===== config.mk =====
export PLATFORM = ihp-sg13g2
export DESIGN_NAME = board_top
export DESIGN_NICKNAME = d
export VERILOG_FILES = /design/src/rtl/board_top.sv
export SDC_FILE = /design/constraint.sdc
export NUM_CORES = 1
export LEC_CHECK = 0
export BUFFER_PORTS_ARGS = -buffer_cell sg13g2_buf_2
export CAP_MARGIN = 30
export CORE_MARGIN = 20
export CORE_UTILIZATION = 40
export CTS_CLUSTER_DIAMETER = 60
export DETAILED_ROUTE_END_ITERATION = 6
export SLEW_MARGIN = 10
export SYNTH_ARGS = -nofsm -noshare
export SYNTH_HDL_FRONTEND = slang
export SYNTH_SLANG_ARGS = --single-unit

===== constraint.sdc =====
create_clock -name clk_i -period 5.14 [get_ports clk_i]
set_input_delay 0.257 -clock clk_i [delete_from_list [all_inputs] [get_ports clk_i]]
set_output_delay 0.257 -clock clk_i [all_outputs]
set_load 0.03 [all_outputs]

===== src/rtl/board_top.sv =====
`default_nettype none
// ============================================================================
// Module   : board_top
// Purpose  : 640x480@60 VGA timing plus a self-playing pong game. Both paddles
//            are AI-driven, the ball bounces off the walls and paddles, and
//            the score wraps after 9. Every output is registered.
// Revision : 1.0 - initial release
// ============================================================================
module board_top (
  input  logic       clk_i,
  input  logic       rst_n_i,
  output logic       vga_hs_o,
  output logic       vga_vs_o,
  output logic [3:0] vga_r_o,
  output logic [3:0] vga_g_o,
  output logic [3:0] vga_b_o
);

  // Raster geometry
  localparam logic [9:0] c_H_LAST   = 10'd799;
  localparam logic [9:0] c_V_LAST   = 10'd524;
  localparam logic [9:0] c_H_VIS    = 10'd640;
  localparam logic [9:0] c_V_VIS    = 10'd480;
  localparam logic [9:0] c_HS_BEG   = 10'd656;
  localparam logic [9:0] c_HS_END   = 10'd751;
  localparam logic [9:0] c_VS_BEG   = 10'd490;
  localparam logic [9:0] c_VS_END   = 10'd491;

  // Playfield objects
  localparam logic [9:0] c_BALL_X0  = 10'd316;
  localparam logic [9:0] c_BALL_Y0  = 10'd236;
  localparam logic [9:0] c_PAD_Y0   = 10'd208;
  localparam logic [9:0] c_PL_X     = 10'd16;
  localparam logic [9:0] c_PR_X     = 10'd616;
  localparam logic [9:0] c_BALL_SZ  = 10'd8;
  localparam logic [9:0] c_PAD_W    = 10'd8;
  localparam logic [9:0] c_PAD_H    = 10'd64;

  // Raster counters
  logic       r_pix_en;
  logic [9:0] r_hcnt;
  logic [9:0] r_vcnt;

  // Game state
  logic [9:0] r_ball_x;
  logic [9:0] r_ball_y;
  logic       r_dx_neg;
  logic       r_dy_neg;
  logic [9:0] r_pl_y;
  logic [9:0] r_pr_y;
  logic [3:0] r_score_l;
  logic [3:0] r_score_r;

  // Next-frame game state (signed so under/overflow of the playfield is visible)
  logic signed [11:0] w_nx;
  logic signed [11:0] w_ny;
  logic signed [11:0] w_nyc;
  logic signed [11:0] w_tgt;
  logic signed [11:0] w_pl_s;
  logic signed [11:0] w_pr_s;
  logic               w_hit_l;
  logic               w_hit_r;
  logic               w_pt_l;
  logic               w_pt_r;
  logic [9:0]         w_bx_nxt;
  logic [9:0]         w_by_nxt;
  logic               w_dxn_nxt;
  logic               w_dyn_nxt;
  logic [9:0]         w_pl_nxt;
  logic [9:0]         w_pr_nxt;
  logic [3:0]         w_sl_nxt;
  logic [3:0]         w_sr_nxt;
  logic               w_frame;

  // Pixel decode
  logic        w_vis;
  logic        w_ball;
  logic        w_pad;
  logic        w_mid;
  logic        w_hs;
  logic        w_vs;
  logic [11:0] w_rgb;

  // One AI paddle step: chase the target by 2 px, dead band of +/-2 px,
  // then keep the paddle fully on screen.
  function automatic logic [9:0] ai_step(input logic [9:0] p, input logic signed [11:0] tgt);
    logic signed [11:0] ps;
    logic signed [11:0] diff;
    logic signed [11:0] np;
    ps   = signed'({2'b00, p});
    diff = tgt - ps;
    np   = ps;
    if (diff > 12'sd2)
      np = ps + 12'sd2;
    else if (diff < -12'sd2)
      np = ps - 12'sd2;
    if (np < 12'sd0)
      np = 12'sd0;
    else if (np > 12'sd416)
      np = 12'sd416;
    return np[9:0];
  endfunction

  // 25 MHz pixel tick and the 800x525 raster counters
  always_ff @(posedge clk_i) begin
    if (!rst_n_i) begin
      r_pix_en <= 1'b0;
      r_hcnt   <= 10'd0;
      r_vcnt   <= 10'd0;
    end else begin
      r_pix_en <= ~r_pix_en;
      if (r_pix_en) begin
        if (r_hcnt == c_H_LAST) begin
          r_hcnt <= 10'd0;
          r_vcnt <= (r_vcnt == c_V_LAST) ? 10'd0 : r_vcnt + 10'd1;
        end else begin
          r_hcnt <= r_hcnt + 10'd1;
        end
      end
    end
  end

  // Game update fires once per frame, at the first pixel of vertical blanking
  assign w_frame = r_pix_en && (r_hcnt == 10'd0) && (r_vcnt == c_V_VIS);

  // Next game state: move ball, wall bounce, paddle bounce, scoring, paddle AI
  always_comb begin
    w_nx      = signed'({2'b00, r_ball_x}) + (r_dx_neg ? -12'sd2 : 12'sd2);
    w_ny      = signed'({2'b00, r_ball_y}) + (r_dy_neg ? -12'sd2 : 12'sd2);
    w_nyc     = w_ny;
    w_dyn_nxt = r_dy_neg;
    if (w_ny < 12'sd0) begin
      w_nyc     = 12'sd0;
      w_dyn_nxt = ~r_dy_neg;
    end else if (w_ny > 12'sd472) begin
      w_nyc     = 12'sd472;
      w_dyn_nxt = ~r_dy_neg;
    end

    // Box overlap after the move; x ranges fold in the 8 px ball width
    w_pl_s  = signed'({2'b00, r_pl_y});
    w_pr_s  = signed'({2'b00, r_pr_y});
    w_hit_l = (w_nx >= 12'sd9)   && (w_nx <= 12'sd23) &&
              (w_nyc + 12'sd7 >= w_pl_s) && (w_nyc <= w_pl_s + 12'sd63);
    w_hit_r = (w_nx >= 12'sd609) && (w_nx <= 12'sd623) &&
              (w_nyc + 12'sd7 >= w_pr_s) && (w_nyc <= w_pr_s + 12'sd63);
    w_pt_r  = (w_nx <= 12'sd0);
    w_pt_l  = (w_nx >= 12'sd632);

    w_dxn_nxt = r_dx_neg;
    if (w_hit_l)
      w_dxn_nxt = 1'b0;
    if (w_hit_r)
      w_dxn_nxt = 1'b1;

    w_bx_nxt = w_nx[9:0];
    w_by_nxt = w_nyc[9:0];
    w_sl_nxt = r_score_l;
    w_sr_nxt = r_score_r;
    // On a point the ball restarts in the centre heading to the loser
    if (w_pt_r) begin
      w_bx_nxt  = c_BALL_X0;
      w_by_nxt  = c_BALL_Y0;
      w_dxn_nxt = 1'b1;
      if (r_score_r == 4'd9) begin
        w_sl_nxt = 4'd0;
        w_sr_nxt = 4'd0;
      end else begin
        w_sr_nxt = r_score_r + 4'd1;
      end
    end else if (w_pt_l) begin
      w_bx_nxt  = c_BALL_X0;
      w_by_nxt  = c_BALL_Y0;
      w_dxn_nxt = 1'b0;
      if (r_score_l == 4'd9) begin
        w_sl_nxt = 4'd0;
        w_sr_nxt = 4'd0;
      end else begin
        w_sl_nxt = r_score_l + 4'd1;
      end
    end

    // Paddles aim to centre themselves on the ball (64/2 - 8/2 = 28)
    w_tgt    = signed'({2'b00, r_ball_y}) - 12'sd28;
    w_pl_nxt = ai_step(r_pl_y, w_tgt);
    w_pr_nxt = ai_step(r_pr_y, w_tgt);
  end

  // Game state register, loaded once per frame
  always_ff @(posedge clk_i) begin
    if (!rst_n_i) begin
      r_ball_x  <= c_BALL_X0;
      r_ball_y  <= c_BALL_Y0;
      r_dx_neg  <= 1'b0;
      r_dy_neg  <= 1'b0;
      r_pl_y    <= c_PAD_Y0;
      r_pr_y    <= c_PAD_Y0;
      r_score_l <= 4'd0;
      r_score_r <= 4'd0;
    end else if (w_frame) begin
      r_ball_x  <= w_bx_nxt;
      r_ball_y  <= w_by_nxt;
      r_dx_neg  <= w_dxn_nxt;
      r_dy_neg  <= w_dyn_nxt;
      r_pl_y    <= w_pl_nxt;
      r_pr_y    <= w_pr_nxt;
      r_score_l <= w_sl_nxt;
      r_score_r <= w_sr_nxt;
    end
  end

  // Decode syncs and pixel colour from the current raster position
  always_comb begin
    w_vis  = (r_hcnt < c_H_VIS) && (r_vcnt < c_V_VIS);
    w_ball = (r_hcnt >= r_ball_x) && (r_hcnt < r_ball_x + c_BALL_SZ) &&
             (r_vcnt >= r_ball_y) && (r_vcnt < r_ball_y + c_BALL_SZ);
    w_pad  = ((r_hcnt >= c_PL_X) && (r_hcnt < c_PL_X + c_PAD_W) &&
              (r_vcnt >= r_pl_y) && (r_vcnt < r_pl_y + c_PAD_H)) ||
             ((r_hcnt >= c_PR_X) && (r_hcnt < c_PR_X + c_PAD_W) &&
              (r_vcnt >= r_pr_y) && (r_vcnt < r_pr_y + c_PAD_H));
    w_mid  = (r_hcnt >= 10'd318) && (r_hcnt <= 10'd321) && !r_vcnt[4];
    w_rgb  = 12'h000;
    if (w_vis) begin
      if (w_ball || w_pad)
        w_rgb = 12'hFFF;
      else if (w_mid)
        w_rgb = 12'h888;
    end
    w_hs = !((r_hcnt >= c_HS_BEG) && (r_hcnt <= c_HS_END));
    w_vs = !((r_vcnt >= c_VS_BEG) && (r_vcnt <= c_VS_END));
  end

  // Output register keeps syncs and colour aligned with one clk of latency
  always_ff @(posedge clk_i) begin
    if (!rst_n_i) begin
      vga_hs_o <= 1'b1;
      vga_vs_o <= 1'b1;
      vga_r_o  <= 4'h0;
      vga_g_o  <= 4'h0;
      vga_b_o  <= 4'h0;
    end else begin
      vga_hs_o <= w_hs;
      vga_vs_o <= w_vs;
      vga_r_o  <= w_rgb[11:8];
      vga_g_o  <= w_rgb[7:4];
      vga_b_o  <= w_rgb[3:0];
    end
  end

endmodule
`default_nettype wire


===== ihp-sg13g2_excerpts/config.mk =====
# Some lines of ihp-sg13g2/config.mk
# The design's config.mk overrides what is set with ?=.
export DONT_USE_CELLS += \
sg13g2_lgcp_1 \
sg13g2_sighold \
sg13g2_slgcp_1 \
sg13g2_dfrbp_2
export MIN_ROUTING_LAYER    ?= Metal2
export MAX_ROUTING_LAYER    ?= Metal5

===== ihp-sg13g2_excerpts/tech.lef =====
# Some lines of ihp-sg13g2/lef/sg13g2_tech.lef
LAYER Metal1
  TYPE ROUTING ;
  DIRECTION HORIZONTAL ;
  PITCH 0.42 ;
  WIDTH 0.16 ;
END Metal1
LAYER Metal2
  TYPE ROUTING ;
  DIRECTION VERTICAL ;
  PITCH 0.48 ;
  WIDTH 0.20 ;
END Metal2
LAYER Metal3
  TYPE ROUTING ;
  DIRECTION HORIZONTAL ;
  PITCH 0.42 ;
  WIDTH 0.20 ;
END Metal3
LAYER Metal4
  TYPE ROUTING ;
  DIRECTION VERTICAL ;
  PITCH 0.48 ;
  WIDTH 0.20 ;
END Metal4
LAYER Metal5
  TYPE ROUTING ;
  DIRECTION HORIZONTAL ;
  PITCH 0.42 ;
  WIDTH 0.20 ;
END Metal5
# Some lines of ihp-sg13g2/lef/sg13g2_stdcell.lef
SITE CoreSite
  CLASS CORE ;
  SIZE 0.48 BY 3.78 ;
END CoreSite

===== ihp-sg13g2_excerpts/setRC.tcl =====
# Some lines of ihp-sg13g2/setRC.tcl
# Resistance in kohm and capacitance in pF, per um of wire. Final timing uses extracted values instead.
set_layer_rc -layer Metal2 -resistance 2.53519E-03 -capacitance 1.69121E-04
set_layer_rc -layer Metal3 -resistance 1.54329E-03 -capacitance 1.82832E-04
set_layer_rc -layer Metal4 -resistance 6.31424E-04 -capacitance 1.66454E-04
set_layer_rc -layer Metal5 -resistance 6.84051E-04 -capacitance 8.57431E-05
set_wire_rc -signal -resistance 2.07259E-03 -capacitance 1.73072E-04
set_wire_rc -clock -resistance 2.48603E-03 -capacitance 1.44812E-04

===== ihp-sg13g2_excerpts/cells.lib =====
/* Excerpt of the cell library that the flow read, with its values unchanged. It holds, for a
   selection of cell families, the type with the most total area after synthesis (run 1). Some cells
   of the worst setup path after synthesis (run 1) are included. Delay tables are given for some
   arcs of that path, cut to the rows and columns near its slews and loads. Of an arc's conditions,
   only those that set its delay on the path are kept. Further tables are examples, with their first
   few index points only. Everything else is left out. */
/* ihp-sg13g2/lib/sg13g2_stdcell_typ_1p20V_25C.lib */
library (sg13g2_stdcell_typ_1p20V_25C) {
  delay_model : table_lookup;
  capacitive_load_unit (1,pf);
  leakage_power_unit : "1pW";
  time_unit : "1ns";
  voltage_unit : "1V";
  input_threshold_pct_fall : 50;
  input_threshold_pct_rise : 50;
  nom_temperature : 25;
  nom_voltage : 1.2;
  output_threshold_pct_fall : 50;
  output_threshold_pct_rise : 50;
  slew_lower_threshold_pct_fall : 20;
  slew_lower_threshold_pct_rise : 20;
  slew_upper_threshold_pct_fall : 80;
  slew_upper_threshold_pct_rise : 80;
  operating_conditions (sg13g2_stdcell_typ_1p20V_25C) {
    process : 1;
    temperature : 25;
    voltage : 1.2;
  }
  lu_table_template (TIMING_DELAY_7x7ds1) {
    variable_1 : input_net_transition;
    variable_2 : total_output_net_capacitance;
  }
  power_lut_template (passive_POWER_7x1ds1) {
    variable_1 : input_transition_time;
  }
  cell (sg13g2_a21oi_2) {
    area : 14.5152;
    pin (Y) {
      direction : "output";
      function : "!((A1*A2)+B1)";
      max_capacitance : 0.6;
      timing () {
        related_pin : "A2";
        timing_sense : negative_unate;
        timing_type : combinational;
        cell_fall (TIMING_DELAY_7x7ds1) {
          index_1 ("0.0966, 0.174");
          index_2 ("0.001, 0.0468, 0.078");
          values ( \
            "0.0687005, 0.175312, 0.239961", \
            "0.0866366, 0.20758, 0.274904" \
          );
        }
      }
    }
    pin (A1) {
      direction : "input";
      capacitance : 0.00581304;
    }
    pin (A2) {
      direction : "input";
      capacitance : 0.00608028;
    }
    pin (B1) {
      direction : "input";
      capacitance : 0.00564011;
    }
  }
  cell (sg13g2_buf_1) {
    area : 7.2576;
    cell_leakage_power : 110.317;
    pin (X) {
      direction : "output";
      function : "A";
      max_capacitance : 0.3;
    }
    pin (A) {
      direction : "input";
      capacitance : 0.00226339;
    }
  }
  cell (sg13g2_buf_16) {
    area : 45.36;
    pin (X) {
      direction : "output";
      function : "A";
      max_capacitance : 4.8;
      timing () {
        related_pin : "A";
        timing_sense : positive_unate;
        timing_type : combinational;
        cell_fall (TIMING_DELAY_7x7ds1) {
          index_1 ("0.0186, 0.0966");
          index_2 ("0.001, 0.3744");
          values ( \
            "0.0631229, 0.12956", \
            "0.100157, 0.167888" \
          );
        }
      }
    }
    pin (A) {
      direction : "input";
      capacitance : 0.0170499;
    }
  }
  cell (sg13g2_dfrbpq_1) {
    area : 48.9888;
    cell_leakage_power : 510.516;
    pin (Q) {
      direction : "output";
      function : "IQ";
      max_capacitance : 0.3;
      timing () {
        related_pin : "CLK";
        timing_sense : non_unate;
        timing_type : rising_edge;
        cell_fall (TIMING_DELAY_7x7ds1) {
          index_1 ("0.0186, 0.0966");
          index_2 ("0.001, 0.0234, 0.039");
          values ( \
            "0.154285, 0.209118, 0.243731", \
            "0.191894, 0.246853, 0.281603" \
          );
        }
      }
    }
    pin (CLK) {
      direction : "input";
      capacitance : 0.00276968;
      internal_power () {
        rise_power (passive_POWER_7x1ds1) {
          index_1 ("0.0186, 0.0966, 0.174");
          values ( \
            "0.0110468, 0.0106605, 0.0106869" \
          );
        }
      }
    }
    pin (D) {
      direction : "input";
      capacitance : 0.00141962;
    }
    pin (RESET_B) {
      direction : "input";
      capacitance : 0.00508666;
    }
    ff (IQ,IQN) {
      clear : "RESET_B'";
      clocked_on : "CLK";
      next_state : "D";
    }
  }
  cell (sg13g2_nand2_1) {
    area : 7.2576;
    cell_leakage_power : 81.2456;
    pin (Y) {
      direction : "output";
      function : "!(A*B)";
      max_capacitance : 0.3;
    }
    pin (A) {
      direction : "input";
      capacitance : 0.00288593;
    }
    pin (B) {
      direction : "input";
      capacitance : 0.00297812;
    }
  }
  cell (sg13g2_nand3_1) {
    area : 9.072;
    pin (Y) {
      direction : "output";
      function : "!(A*B*C)";
      max_capacitance : 0.3;
      timing () {
        related_pin : "B";
        timing_sense : negative_unate;
        timing_type : combinational;
        cell_fall (TIMING_DELAY_7x7ds1) {
          index_1 ("0.0966, 0.174");
          index_2 ("0.001, 0.0234, 0.039");
          values ( \
            "0.0793009, 0.223065, 0.316535", \
            "0.0964369, 0.254611, 0.349713" \
          );
        }
      }
    }
    pin (A) {
      direction : "input";
      capacitance : 0.00287977;
    }
    pin (B) {
      direction : "input";
      capacitance : 0.00300949;
    }
    pin (C) {
      direction : "input";
      capacitance : 0.00297917;
    }
  }
  cell (sg13g2_nor2_1) {
    area : 7.2576;
    cell_leakage_power : 82.9235;
    pin (Y) {
      direction : "output";
      function : "!(A+B)";
      max_capacitance : 0.3;
    }
    pin (A) {
      direction : "input";
      capacitance : 0.00304068;
    }
    pin (B) {
      direction : "input";
      capacitance : 0.00291906;
    }
  }
  cell (sg13g2_nor4_2) {
    area : 21.7728;
    pin (Y) {
      direction : "output";
      function : "!(A+B+C+D)";
      max_capacitance : 0.6;
      timing () {
        related_pin : "A";
        timing_sense : negative_unate;
        timing_type : combinational;
        cell_fall (TIMING_DELAY_7x7ds1) {
          index_1 ("0.0966, 0.174, 0.3294");
          index_2 ("0.001, 0.0468");
          values ( \
            "0.0613894, 0.131976", \
            "0.0820734, 0.169756", \
            "0.110979, 0.227688" \
          );
        }
      }
    }
    pin (A) {
      direction : "input";
      capacitance : 0.00575888;
    }
    pin (B) {
      direction : "input";
      capacitance : 0.00571716;
    }
    pin (C) {
      direction : "input";
      capacitance : 0.00567206;
    }
    pin (D) {
      direction : "input";
      capacitance : 0.00553397;
    }
  }
  cell (sg13g2_o21ai_1) {
    area : 9.072;
    cell_leakage_power : 126.64;
    pin (Y) {
      direction : "output";
      function : "!((A1+A2)*B1)";
      max_capacitance : 0.3;
      timing () {
        related_pin : "B1";
        timing_sense : negative_unate;
        timing_type : combinational;
        when : "(!A1 * A2)";
        cell_rise (TIMING_DELAY_7x7ds1) {
          index_1 ("0.0186, 0.0966, 0.174");
          index_2 ("0.001, 0.0234");
          values ( \
            "0.0262113, 0.103863", \
            "0.049992, 0.147256", \
            "0.0625123, 0.18345" \
          );
        }
      }
    }
    pin (A1) {
      direction : "input";
      capacitance : 0.00337155;
    }
    pin (A2) {
      direction : "input";
      capacitance : 0.0033406;
    }
    pin (B1) {
      direction : "input";
      capacitance : 0.00320963;
    }
  }
}

* Use of the excerpt's cells after synthesis (run 1)
** Instances and area
- dfrbpq_1 :: number 61, area of all instances 2988.3 um^2
- o21ai_1 :: number 153, area of all instances 1388.0 um^2
- nor2_1 :: number 140, area of all instances 1016.1 um^2
- nand2_1 :: number 131, area of all instances 950.7 um^2
- buf_1 :: number 128, area of all instances 929.0 um^2
- nand3_1 :: number 70, area of all instances 635.0 um^2
- nor4_2 :: number 3, area of all instances 65.3 um^2
- buf_16 :: number 1, area of all instances 45.4 um^2
- a21oi_2 :: number 3, area of all instances 43.5 um^2
- types not in the excerpt (31) :: number 699, area of all instances 7568.0 um^2
- all cells :: number 1389, area of all instances 15629.4 um^2

* Slew, load and delay along the worst setup path after synthesis (run 1)
No wires, ideal clock.
** Start of the path
- Path kind :: register to register
- Launch clock arrival :: 0.0000 ns
** Arcs
- dfrbpq_1 :: pins CLK -> Q, edges rise -> fall, input transition 0.0000 ns, load 0.0168 pF, arc delay 0.1839 ns
- buf_16 :: pins A -> X, edges fall -> fall, input transition 0.0597 ns, load 0.0302 pF, arc delay 0.0879 ns
- and2_2 :: pins B -> X, edges fall -> fall, input transition 0.0230 ns, load 0.0084 pF, arc delay 0.0872 ns
- buf_8 :: pins A -> X, edges fall -> fall, input transition 0.0298 ns, load 0.0212 pF, arc delay 0.0755 ns
- o21ai_1 :: pins A1 -> Y, edges fall -> rise, input transition 0.0239 ns, load 0.0060 pF, arc delay 0.1041 ns
- nand3_1 :: pins B -> Y, edges rise -> fall, input transition 0.0971 ns, load 0.0032 pF, arc delay 0.0932 ns
- o21ai_1 :: pins A2 -> Y, edges fall -> rise, input transition 0.0595 ns, load 0.0111 pF, arc delay 0.1467 ns
- nand4_1 :: pins C -> Y, edges rise -> fall, input transition 0.1478 ns, load 0.0036 pF, arc delay 0.1380 ns
- buf_4 :: pins A -> X, edges fall -> fall, input transition 0.0872 ns, load 0.0176 pF, arc delay 0.1070 ns
- a221oi_1 :: pins A2 -> Y, edges fall -> rise, input transition 0.0307 ns, load 0.0057 pF, arc delay 0.1652 ns
- nor4_2 :: pins A -> Y, edges rise -> fall, input transition 0.1407 ns, load 0.0146 pF, arc delay 0.0970 ns
- a221oi_1 :: pins A1 -> Y, edges fall -> rise, input transition 0.0656 ns, load 0.0117 pF, arc delay 0.2199 ns
- nand2_2 :: pins B -> Y, edges rise -> fall, input transition 0.2136 ns, load 0.0196 pF, arc delay 0.1317 ns
- a221oi_1 :: pins A2 -> Y, edges fall -> rise, input transition 0.0904 ns, load 0.0065 pF, arc delay 0.1956 ns
- o21ai_1 :: pins A1 -> Y, edges rise -> fall, input transition 0.1506 ns, load 0.0036 pF, arc delay 0.0976 ns
- buf_4 :: pins A -> X, edges fall -> fall, input transition 0.0556 ns, load 0.0154 pF, arc delay 0.0902 ns
- o21ai_1 :: pins B1 -> Y, edges fall -> rise, input transition 0.0281 ns, load 0.0062 pF, arc delay 0.0476 ns
- a21oi_2 :: pins A2 -> Y, edges rise -> fall, input transition 0.0999 ns, load 0.0014 pF, arc delay 0.0705 ns
** End of the path
- Data arrival time :: 2.1388 ns
- Data required time :: 5.0139 ns
- Setup slack :: 2.8751 ns

==> reports/qor.yml, run 1 <==
routedWlPerCell_um: 27.08
first_pass_iters: 5
synth_area_mm2: 0.01563
worstPathArrival_ns: 3.22
grt_pass1_wl_um: 60580
h-tree-depth: 4
synth_ff_type: "dfrbpq_1"
rsz0062_at_grt: "no"
failed_checks: "max-fanout violations"
layout_common_cells: "o21ai_1 (153), nor2_1 (140), nand2_1 (131)"
worstSetupPathType: "flop to flop"
avgSynthCellArea_um2: 11.25
yosysSeqAreaShare_pct: 19.12
dp.final_hpwl_um: 31260
tns_ns: 0
clkTransAtPathRegs_ns: 0.03
drc_errors: 0
die_y_um: 237.7
gp_congestion: 0.5205
die_width_um: 237.7
nets: 1444
fin_worst_skew_ns: 0.01044
synthCells: 1389
synth.area.top_cells: "dfrbpq_1 (19%), o21ai_1 (8.9%), nor2_1 (6.5%)"
tap_cells: 0
cp_max_fo: 8
yosysTopAreaCell: "dfrbpq_1"
ctsHoldBuffers: 0
drv_fanout: 1
start_kind: "flop"
maxSlewViolCount: 0
fillers: 2463
max_freq_mhz: 327.5
grt_max_degree: 17
antenna_found_initial: 0
io_pins: 16
cts_setup_buffers: 0
viasPerCell: 6.983
power_density_mw_per_mm2: 80.41
vdd_drop_max_uv: 2672
start_util_pct: 41.10
setup_violations: 0
io_buffers: 15
outcome: "complete, but fails checks"
synth_seq_cells: 61
rrSetupSlack_ns: 2.09
drt-initial-drc-count: 752
post-route-min-period_ns: 3.053
rows: 51
core_area_mm2: 0.03803
cts.sinks: 61
fin_ws_ns: 2.087
routed_wl_um: 39080
leakagePower_nw: 1396
cap_violations: 0
ctsResizeCount: 0
numCtsBuffers: 17
area_growth_pct: 5.514
cts_root_buffer: "buf_8"
hold_path_class: "input pin to flop"
crit_required_ns: 5.31
first_global_vias: 9143
die-area_mm2: 0.05649
clock_path_buffers: 2
synth_cell_type_count: 40
dr_total_vias: 10080
layout_commonest_cell: "o21ai_1"
grt_overflow: 0
cts_tree: "done"
min_period_over_period_pct: 59.40
end_kind: "flop"
synth_top_area_share_pct: 19.12
ant_nets: 0
hold_viol_final: 0
ys_warn_count: 1
slew_headroom_pct: 77.80
clk_latency_ns: 0.30
drive_gt1_share_pct: 3.049
diodes: 0
worst_pin_slew_ns: 0.5567
grtUsageTotal_pct: 8.896
pre_cts_ws_ns: 2.142
[kinds of logic (layout without fill, tap and decap cells)]
family	after synthesis	in the layout	synth area share (%)
buffers and inverters	218	212	10.66
AO/OA/AOI/OAI	377	377	24.84
other	1	61	0.04644
flip-flops	61	61	19.12
XOR/XNOR	62	62	5.758
multiplexers	16	16	1.985
AND/OR/NAND/NOR	654	654	37.59
[cell type report]
type	count	area (µm²)	area share [%]
inverters	53	290.3	1.760
clock inverters	3	16.33	0.09901
clock buffers	17	749.3	4.543
repair buffers	139	1036	6.282
multi-input cells	1109	10970	66.51
tie cells	61	442.7	2.684
flip-flops and latches	61	2988	18.12
[flip-flops by register name, summed over array words and instances (netlist names)]
signal / flops
r_ball_x: 9
r_ball_y: 9
r_dx_neg: 1
r_dy_neg: 1
r_hcnt: 10
r_pix_en: 1
r_pl_y: 8
r_pr_y: 8
r_vcnt: 10
vga_hs_o: 1
vga_r_o: 2
vga_vs_o: 1
[power breakdown]
part	switching (mW)	internal, mW	total, mW
clock	0.198	0.467	0.666
sequential	0.00216	0.626	0.628
combinational	0.0238	0.00816	0.0321
[worst max-delay path: stages (launching register included)]
cell	delay, ns
dfrbpq_1	0.23
buf_1	0.18
buf_1	0.17
and2_2	0.17
o21ai_1	0.13
nand3_1	0.10
o21ai_1	0.19
nand4_1	0.36
a221oi_1	0.28
nor4_2	0.11
a221oi_1	0.24
nand2_2	0.16
a221oi_1	0.22
o21ai_1	0.21
o21ai_1	0.09
a21oi_2	0.07
[Yosys cell counts (3+ instances only)]
cell / instances
a21oi_2: 3
nand4_1: 40
or4_1: 10
inv_1: 52
buf_1: 128
buf_2: 29
mux2_1: 15
or3_1: 10
nand3_1: 70
nand3b_1: 10
nor2b_1: 30
nor3_1: 55
o21ai_1: 153
nor2_1: 140
nand2b_1: 41
nand2_1: 131
dfrbpq_1: 61
nor4_1: 20
a221oi_1: 45
xor2_1: 10
buf_8: 4
a21o_1: 34
a22oi_1: 44
and3_1: 19
a21oi_1: 98
and2_1: 28
xnor2_1: 52
and4_1: 13
buf_4: 3
or2_1: 29
nor4_2: 3
[path summary, 6_finish.rpt]
kind | endpoint | start | cells past startpoint
max | r_pl_y[3] | r_ball_y[3] | 15
min | vga_hs_o | rst_n_i | 2
max reg2reg | r_pl_y[3] | r_ball_y[3] | 15
min reg2reg | r_ball_x[6] | r_ball_x[6] | 2
[metrics by stage]
step	std cells	util (%)	instance area, µm²	hold WS (ns)	power, mW
finish	1443	43.37	16490	0.1483	1.326
global route	1443	43.37	16490	0.1203	1.364
CTS	1443	43.37	16490	0.1138	1.338
detailed placement	1423	41.35	15730	0.3046	0.6645
global placement	1423	41.35	15730	0.3008	0.6641
floorplan	1449	-	16070	0.2994	0.6569
[routing by layer]
layer | share of wire [%] | GRT usage [%] | routed length [µm]
Metal5 | 0.34 | 0.07250 | 133
Metal4 | 6.5 | 0.1070 | 2559
Metal3 | 45 | 14.40 | 17580
Metal2 | 48 | 21.78 | 18810
(Power assumes the default switching activity.)
==> run 2, diff against run 1 <==
--- a/config.mk
+++ b/config.mk
@@ -5,6 +5,7 @@
 export SDC_FILE = /design/constraint.sdc
 export NUM_CORES = 1
 export LEC_CHECK = 0
+export ABC_AREA = 1
 export BUFFER_PORTS_ARGS = -buffer_cell sg13g2_buf_2
 export CAP_MARGIN = 30
 export CORE_MARGIN = 20
==> constraint.sdc (replaced) <==
create_clock -name clk_i -period 2.5 [get_ports clk_i]
set_input_delay 0.125 -clock clk_i [delete_from_list [all_inputs] [get_ports clk_i]]
set_output_delay 0.125 -clock clk_i [all_outputs]
set_load 0.03 [all_outputs]
==> run 2 against run 1 <==
  * The flow still finishes with violations (max-fanout violations)
  * Area after synthesis decreased by 21%
  * Sequential share of layout area rose by 3.1 points
  * Non-clock buffer count is 4 lower
  * Worst setup slack got worse by 2.0 ns
  * Via count fell by 26%
  * Die area shrank 17%
  * Design area shrank 14%
  * Utilization increased by 3.8 points
  * Clock-buffer cell count unchanged
  * First-iteration DRC count down 50%
==> reports/qor.yml, run 2 <==
outcome: "complete, but fails checks"
failed_checks: "max-fanout violations"
end_kind: "flop"
gp_congestion: 0.5236  # +0.60%
crit_slowest_cell: "dfrbpq_2"
synth.area.top_cells: "dfrbpq_1 (24%), nand2_1 (12%), nor2_1 (9.1%)"
ys_warn_count: 1  # unchanged
antenna_found_initial: 0  # unchanged
maxSlewViolCount: 0  # unchanged
worst_pin_slew_ns: 0.3289  # -0.2278 ns
grt_max_degree: 17  # unchanged
start_util_pct: 41.48  # +0.38 points
cts.sinks: 61  # unchanged
first_pass_iters: 5  # unchanged
rows: 45  # -12%
yosysTopAreaCell: "dfrbpq_1"
max_freq_mhz: 408.8  # +25%
numCtsBuffers: 17  # unchanged
io_buffers: 15  # unchanged
area_growth_pct: 13.79
cts_tree: "done"
rsz0062_at_grt: "yes"
fin_worst_skew_ns: 0.01670  # +0.006260 ns
routedWlPerCell_um: 22.87  # -16%
grtUsageTotal_pct: 8.154  # -0.74 points
synth_cell_type_count: 35  # -13%
core_area_mm2: 0.02988  # -21%
crit_top_cell: "nand2_2"
ff2ff_path_depth: 27  # +12
power_density_mw_per_mm2: 189.5  # +140%
yosysSeqAreaShare_pct: 24.11  # +5.0 points
top_regs: "r_hcnt: 10 flops, r_vcnt: 10 flops"
hold_path_depth: 3  # +1
vdd_drop_max_uv: 5376  # +100%
worstSetupPathType: "flop to flop"
post-route-min-period_ns: 2.446  # -0.6072 ns
path_delay_family: "simple AND/OR/NAND/NOR gates"
dr_total_vias: 7459  # -26%
synth_top_area_share_pct: 24.11  # +5.0 points
io_pins: 16  # unchanged
fin_cells: 1281  # -11%
tap_cells: 0  # unchanged
ant_nets: 0  # unchanged
h-tree-depth: 4  # unchanged
clock_path_buffers: 2  # unchanged
die-area_mm2: 0.04667  # -17%
place_inst: 1217  # -14%
detailed_place.area_mm2: 0.01282  # -19%
layout_common_cells: "nand2_1 (197), inv_1 (150), nor2_1 (145)"
die_y_um: 216.0  # -9.1%
clk_latency_ns: 0.30  # about the same
layout_commonest_cell: "nand2_1"
hold_path_class: "input pin to flop"
crit_required_ns: 2.68  # -2.63 ns
pre_cts_ws_ns: -0.05448  # -2.196 ns
fin_ws_ns: 0.05411  # -2.033 ns
grt_pass1_wl_um: 44560  # -26%
setup_violations: 0  # unchanged
clkTransAtPathRegs_ns: 0.03  # about the same
viasPerCell: 5.823  # -17%
diodes: 0  # unchanged
utilization_pct: 47.19  # +3.8 points
drv_fanout: 1  # unchanged
synth_seq_cells: 61  # unchanged
die_width_um: 216.0  # -9.1%
cp_slowest_stage_delay_ns: 0.26  # -0.10 ns
routed_wl_um: 29290  # -25%
ctsHoldBuffers: 0  # unchanged
first_global_vias: 7035  # -23%
cap_violations: 0  # unchanged
grt_overflow: 0  # unchanged
synthCells: 1135  # -18%
ys_top_cells_by_count: "nand2_1 (205), nor2_1 (155), inv_1 (148), o21ai_1 (64), nand3_1 (62)"
critical_path_buf_inv_count: 8  # +6
synth_most_common_cell: "nand2_1"
leakagePower_nw: 1035  # -26%
min_period_over_period_pct: 97.84  # +38 points
final_cell_area_mm2: 0.01410  # -14%
slew_headroom_pct: 86.88  # +9.1 points
nets: 1282  # -11%
cp_max_fo: 8  # unchanged
drt-initial-drc-count: 373  # -50%
avgSynthCellArea_um2: 10.92  # -3.0%
synth_ff_type: "dfrbpq_1"
synth_area_mm2: 0.01239  # -21%
dp.final_hpwl_um: 23560  # -25%
hold_viol_final: 0  # unchanged
start_kind: "flop"
cts_root_buffer: "buf_8"
tns_ns: 0  # unchanged
cp.depth: 27  # +12
drive_gt1_share_pct: 12.18  # +9.1 points
worstPathArrival_ns: 2.62  # -0.60 ns
drc_errors: 0  # unchanged
==> run 2: per-stage QoR <==
| stage | hold slack (ns) | power [mW] |
|---|---|---|
| 2_1_floorplan | 0.2731 | 1.318 |
| 3_3_place_gp | 0.3076 | 1.327 |
| 3_5_place_dp | 0.3090 | 1.327 |
| 4_1_cts | 0.04360 | 2.695 |
| 5_1_grt | 0.04376 | 2.753 |
| 6_report | 0.05830 | 2.672 |
==> run 2: power breakdown <==
part	internal (mW)	switching, mW
logic	0.00631	0.0270
registers	1.28	0.00219
clock network	0.960	0.392
==> run 2: metal layers <==
metal   vias up  track usage, %  routed length (µm)
Metal4        6          0.1217                1641
Metal3      236           13.73               13190
Metal2     3332           19.37               14410
Metal1     3885               -                   -
Metal5        -               0                  52
==> run 2: logic make-up (layout without fill, tap and decap cells) <==
family	count (synthesis)	after routing	synth area share, %
and+or+nand+nor	576	576	38.49
buffers and inverters	236	322	13.50
AOI/OAI and AO/OA	180	180	14.35
xor gates and xnor gates	81	81	9.487
DFF	61	61	24.11
other	1	61	0.05856
==> run 2: repair_timing <==
action                                  in CTS  in global routing
setup buffers                                0                 44
endpoints found under the setup margin       8                 25
pin swaps                                    1                 31
gates resized for setup                      2                 42
==> run 2: layout make-up <==
class / count / area [µm²]
tie cells: 61 / 442.7
repair buffers: 135 / 1114
inverters: 167 / 963.4
multi-input cells: 837 / 7820
fillers: 1906 / 15780
clock inverters: 3 / 16.33
clock buffers: 17 / 749.3
flip-flops and latches: 61 / 2997
==> run 2: tightest hold or removal path: stages <==
cell     delay (ns)
buf_2          0.11
o21ai_1        0.06
nor2_1         0.03
==> run 2: worst paths after layout <==
kind	start	slack [ns]	endpoint
max reg2reg	r_ball_y[2]	0.05	r_pl_y[5]
min reg2reg	r_ball_x[1]	0.31	r_ball_x[1]
min	rst_n_i	0.06	r_hcnt[3]
max	r_ball_y[2]	0.05	r_pl_y[5]
==> run 3, diff against run 2 <==
--- a/config.mk
+++ b/config.mk
@@ -6,12 +6,12 @@
 export NUM_CORES = 1
 export LEC_CHECK = 0
 export ABC_AREA = 1
-export BUFFER_PORTS_ARGS = -buffer_cell sg13g2_buf_2
 export CAP_MARGIN = 30
 export CORE_MARGIN = 20
 export CORE_UTILIZATION = 40
 export CTS_CLUSTER_DIAMETER = 60
 export DETAILED_ROUTE_END_ITERATION = 6
+export DONT_BUFFER_PORTS = 1
 export SLEW_MARGIN = 10
 export SYNTH_ARGS = -nofsm -noshare
 export SYNTH_HDL_FRONTEND = slang
==> constraint.sdc (replaced) <==
create_clock -name clk_i -period 2.33 [get_ports clk_i]
set_input_delay 0.1165 -clock clk_i [delete_from_list [all_inputs] [get_ports clk_i]]
set_output_delay 0.1165 -clock clk_i [all_outputs]
set_load 0.03 [all_outputs]
==> run 3 against run 2 <==
  * The flow finishes with violations (max-fanout violations, negative setup slack)
  * Worst hold slack improved by 0.032 ns
  * Routed wire length is 4.7% higher
  * Non-clock buffer count increased by 116
  * Cell count rose by 9.1%
  * Critical path depth down 2
  * Clock power grew 7%
  * Clock-buffer cell count did not move
  * Via count grew 5.0%
  * Register-to-register slack got worse by 0.18 ns
  * Worst setup slack worse by 0.18 ns
  * Combinational power rose by 8.4%
==> reports/qor.yml, run 3 (synthesis results as in run 2) <==
outcome: "complete, but fails checks"
failed_checks: "max-fanout violations, negative setup slack"
utilization_pct: 50.64  # +3.4 points
post-route-min-period_ns: 2.459  # +0.01327 ns
grt_overflow: 0  # unchanged
clkPwrFrac_pct: 50.5  # about the same
grt_max_degree: 17  # unchanged
die_y_um: 216.0  # unchanged
hold_path_class: "input pin to flop"
cp_max_fo: 5  # -3
power_density_mw_per_mm2: 189.2  # -0.16%
fin_ws_ns: -0.1292  # -0.1833 ns
crit_required_ns: 2.50  # -0.18 ns
first_global_vias: 7492  # +6.5%
drt-initial-drc-count: 479  # +28%
dp.final_hpwl_um: 24380  # +3.5%
numCtsBuffers: 17  # unchanged
start_kind: "flop"
tap_cells: 0  # unchanged
drc_errors: 0  # unchanged
path_delay_family: "simple AND/OR/NAND/NOR gates"
p_int_mw: 2.414  # +7.3%
h-tree-depth: 4  # unchanged
diodes: 0  # unchanged
worstSetupPathType: "flop to flop"
setup_violations: 16  # +16
tns_ns: -1.383  # -1.383 ns
die-area_mm2: 0.04667  # unchanged
hold_viol_final: 0  # unchanged
pre_cts_ws_ns: -0.1379  # -0.08340 ns
area_growth_pct: 22.09
routedWlPerCell_um: 21.96  # -4.0%
first_pass_iters: 4  # -1
maxSlewViolCount: 0  # unchanged
io_pins: 16  # unchanged
fillers: 1907  # +0.052%
hold_slack_ns: 0.09039  # +0.03209 ns
crit_slowest_cell: "dfrbpq_2"
layout_common_cells: "buf_1 (224), nand2_1 (186), inv_1 (148)"
min_period_over_period_pct: 105.5  # +7.7 points
crit_top_cell: "nand2_2"
p_switching_uw: 447.6  # +6.3%
end_kind: "flop"
slew_headroom_pct: 80.22  # -6.7 points
start_util_pct: 41.48  # unchanged
cap_violations: 0  # unchanged
leakagePower_nw: 972.0  # -6.1%
grt_pass1_wl_um: 46710  # +4.8%
rsz0062_at_grt: "yes"
clock_path_buffers: 2  # unchanged
cts_tree: "done"
dr_total_vias: 7835  # +5.0%
gp_congestion: 0.5114  # -2.3%
clk_latency_ns: 0.30  # about the same
clkTransAtPathRegs_ns: 0.03  # about the same
worst_pin_slew_ns: 0.4961  # +0.1672 ns
viasPerCell: 5.608  # -3.7%
power_frac_comb_pct: 1.3  # about the same
routed_wl_um: 30680  # +4.7%
drive_gt1_share_pct: 12.38  # +0.21 points
ant_nets: 0  # unchanged
vdd_drop_max_uv: 4559  # -15%
cts.sinks: 61  # unchanged
core_area_mm2: 0.02988  # unchanged
cts_root_buffer: "buf_8"
die_width_um: 216.0  # unchanged
drv_fanout: 1  # unchanged
nets: 1398  # +9.0%
place_inst: 1319  # +8.4%
max_freq_mhz: 406.6  # -0.54%
layout_commonest_cell: "buf_1"
pwr-share-seq_pct: 48.2  # about the same
critical_path_buf_inv_count: 5  # -3
fin_worst_skew_ns: 0.006198  # -0.01050 ns
cp_slowest_stage_delay_ns: 0.20  # -0.06 ns
io_buffers: 0  # -15
grtUsageTotal_pct: 8.484  # +0.33 points
worstPathArrival_ns: 2.63  # about the same
antenna_found_initial: 0  # unchanged
netSwitchingFraction_pct: 15.64  # -0.12 points
top_regs: "r_hcnt: 10 flops, r_vcnt: 10 flops"
rows: 45  # unchanged
fin_cells: 1397  # +9.1%
## run 3: changes by cell type in the layout (fill, tap and decap cells not counted), moves of 4 or more
cell,previous run,this run
nand2_2,37,48
buf_8,4,8
nand2_1,197,186
a21oi_2,7,14
buf_2,31,14
buf_1,97,224
a21oi_1,58,51
## run 3: layout make-up
type / count / area (µm²) / area share, %
tie: 61 / 442.7 / 2.926
clock buffer: 17 / 749.3 / 4.952
multi-input combinational: 837 / 7947 / 52.52
timing repair buffer: 251 / 2007 / 13.26
clock inverter: 3 / 16.33 / 0.1079
sequential: 61 / 2999 / 19.82
inverter: 167 / 970.7 / 6.415
## run 3: per-layer routing
metal | routed length, µm | vias to the layer above | part of all wire (%) | global-route usage (%)
Metal5 | 89 | - | 0.29 | 0.08078
Metal4 | 1458 | 4 | 4.8 | 0.06555
Metal3 | 14300 | 252 | 47 | 14.68
Metal2 | 14830 | 3458 | 48 | 19.60
Metal1 | - | 4121 | - | -
## run 3: worst paths after layout
kind,depth (start not counted),to,start,slack [ns]
worst min register to register,2,r_hcnt[2],r_hcnt[2],0.32
worst min-delay path,3,r_ball_x[8],rst_n_i,0.09
worst max register to register,25,r_pl_y[5],r_ball_y[3],-0.13
worst max-delay path,25,r_pl_y[5],r_ball_y[3],-0.13
## run 3: power groups by stage
stage                     logic (mW)  registers, mW  clock network (mW)
after floorplan               0.0240           1.39                   0
after global placement        0.0300           1.39                   0
after detailed placement      0.0301           1.39                   0
after CTS                     0.0324           1.38                1.46
after global routing          0.0416           1.38                1.52
final                         0.0362           1.38                1.45
## run 3: timing repair
action	CTS	global route
endpoints found under the hold margin	11	0
gates resized for setup	14	55
setup buffers	17	44
setup endpoints to repair	15	35
hold buffers	1	0
pin swaps	10	50
## run 3: worst min-delay path: stages
cell and delay (ns):
inv_1 0.06, nor2_2 0.10, nand2_1 0.05
## run 3: through the flow
stage / total power [mW] / cell area (µm²)
floorplan: 1.414 / 12830
global placement: 1.421 / 13600
detailed placement: 1.421 / 13600
CTS: 2.877 / 14570
global route: 2.936 / 15130
finish: 2.863 / 15130
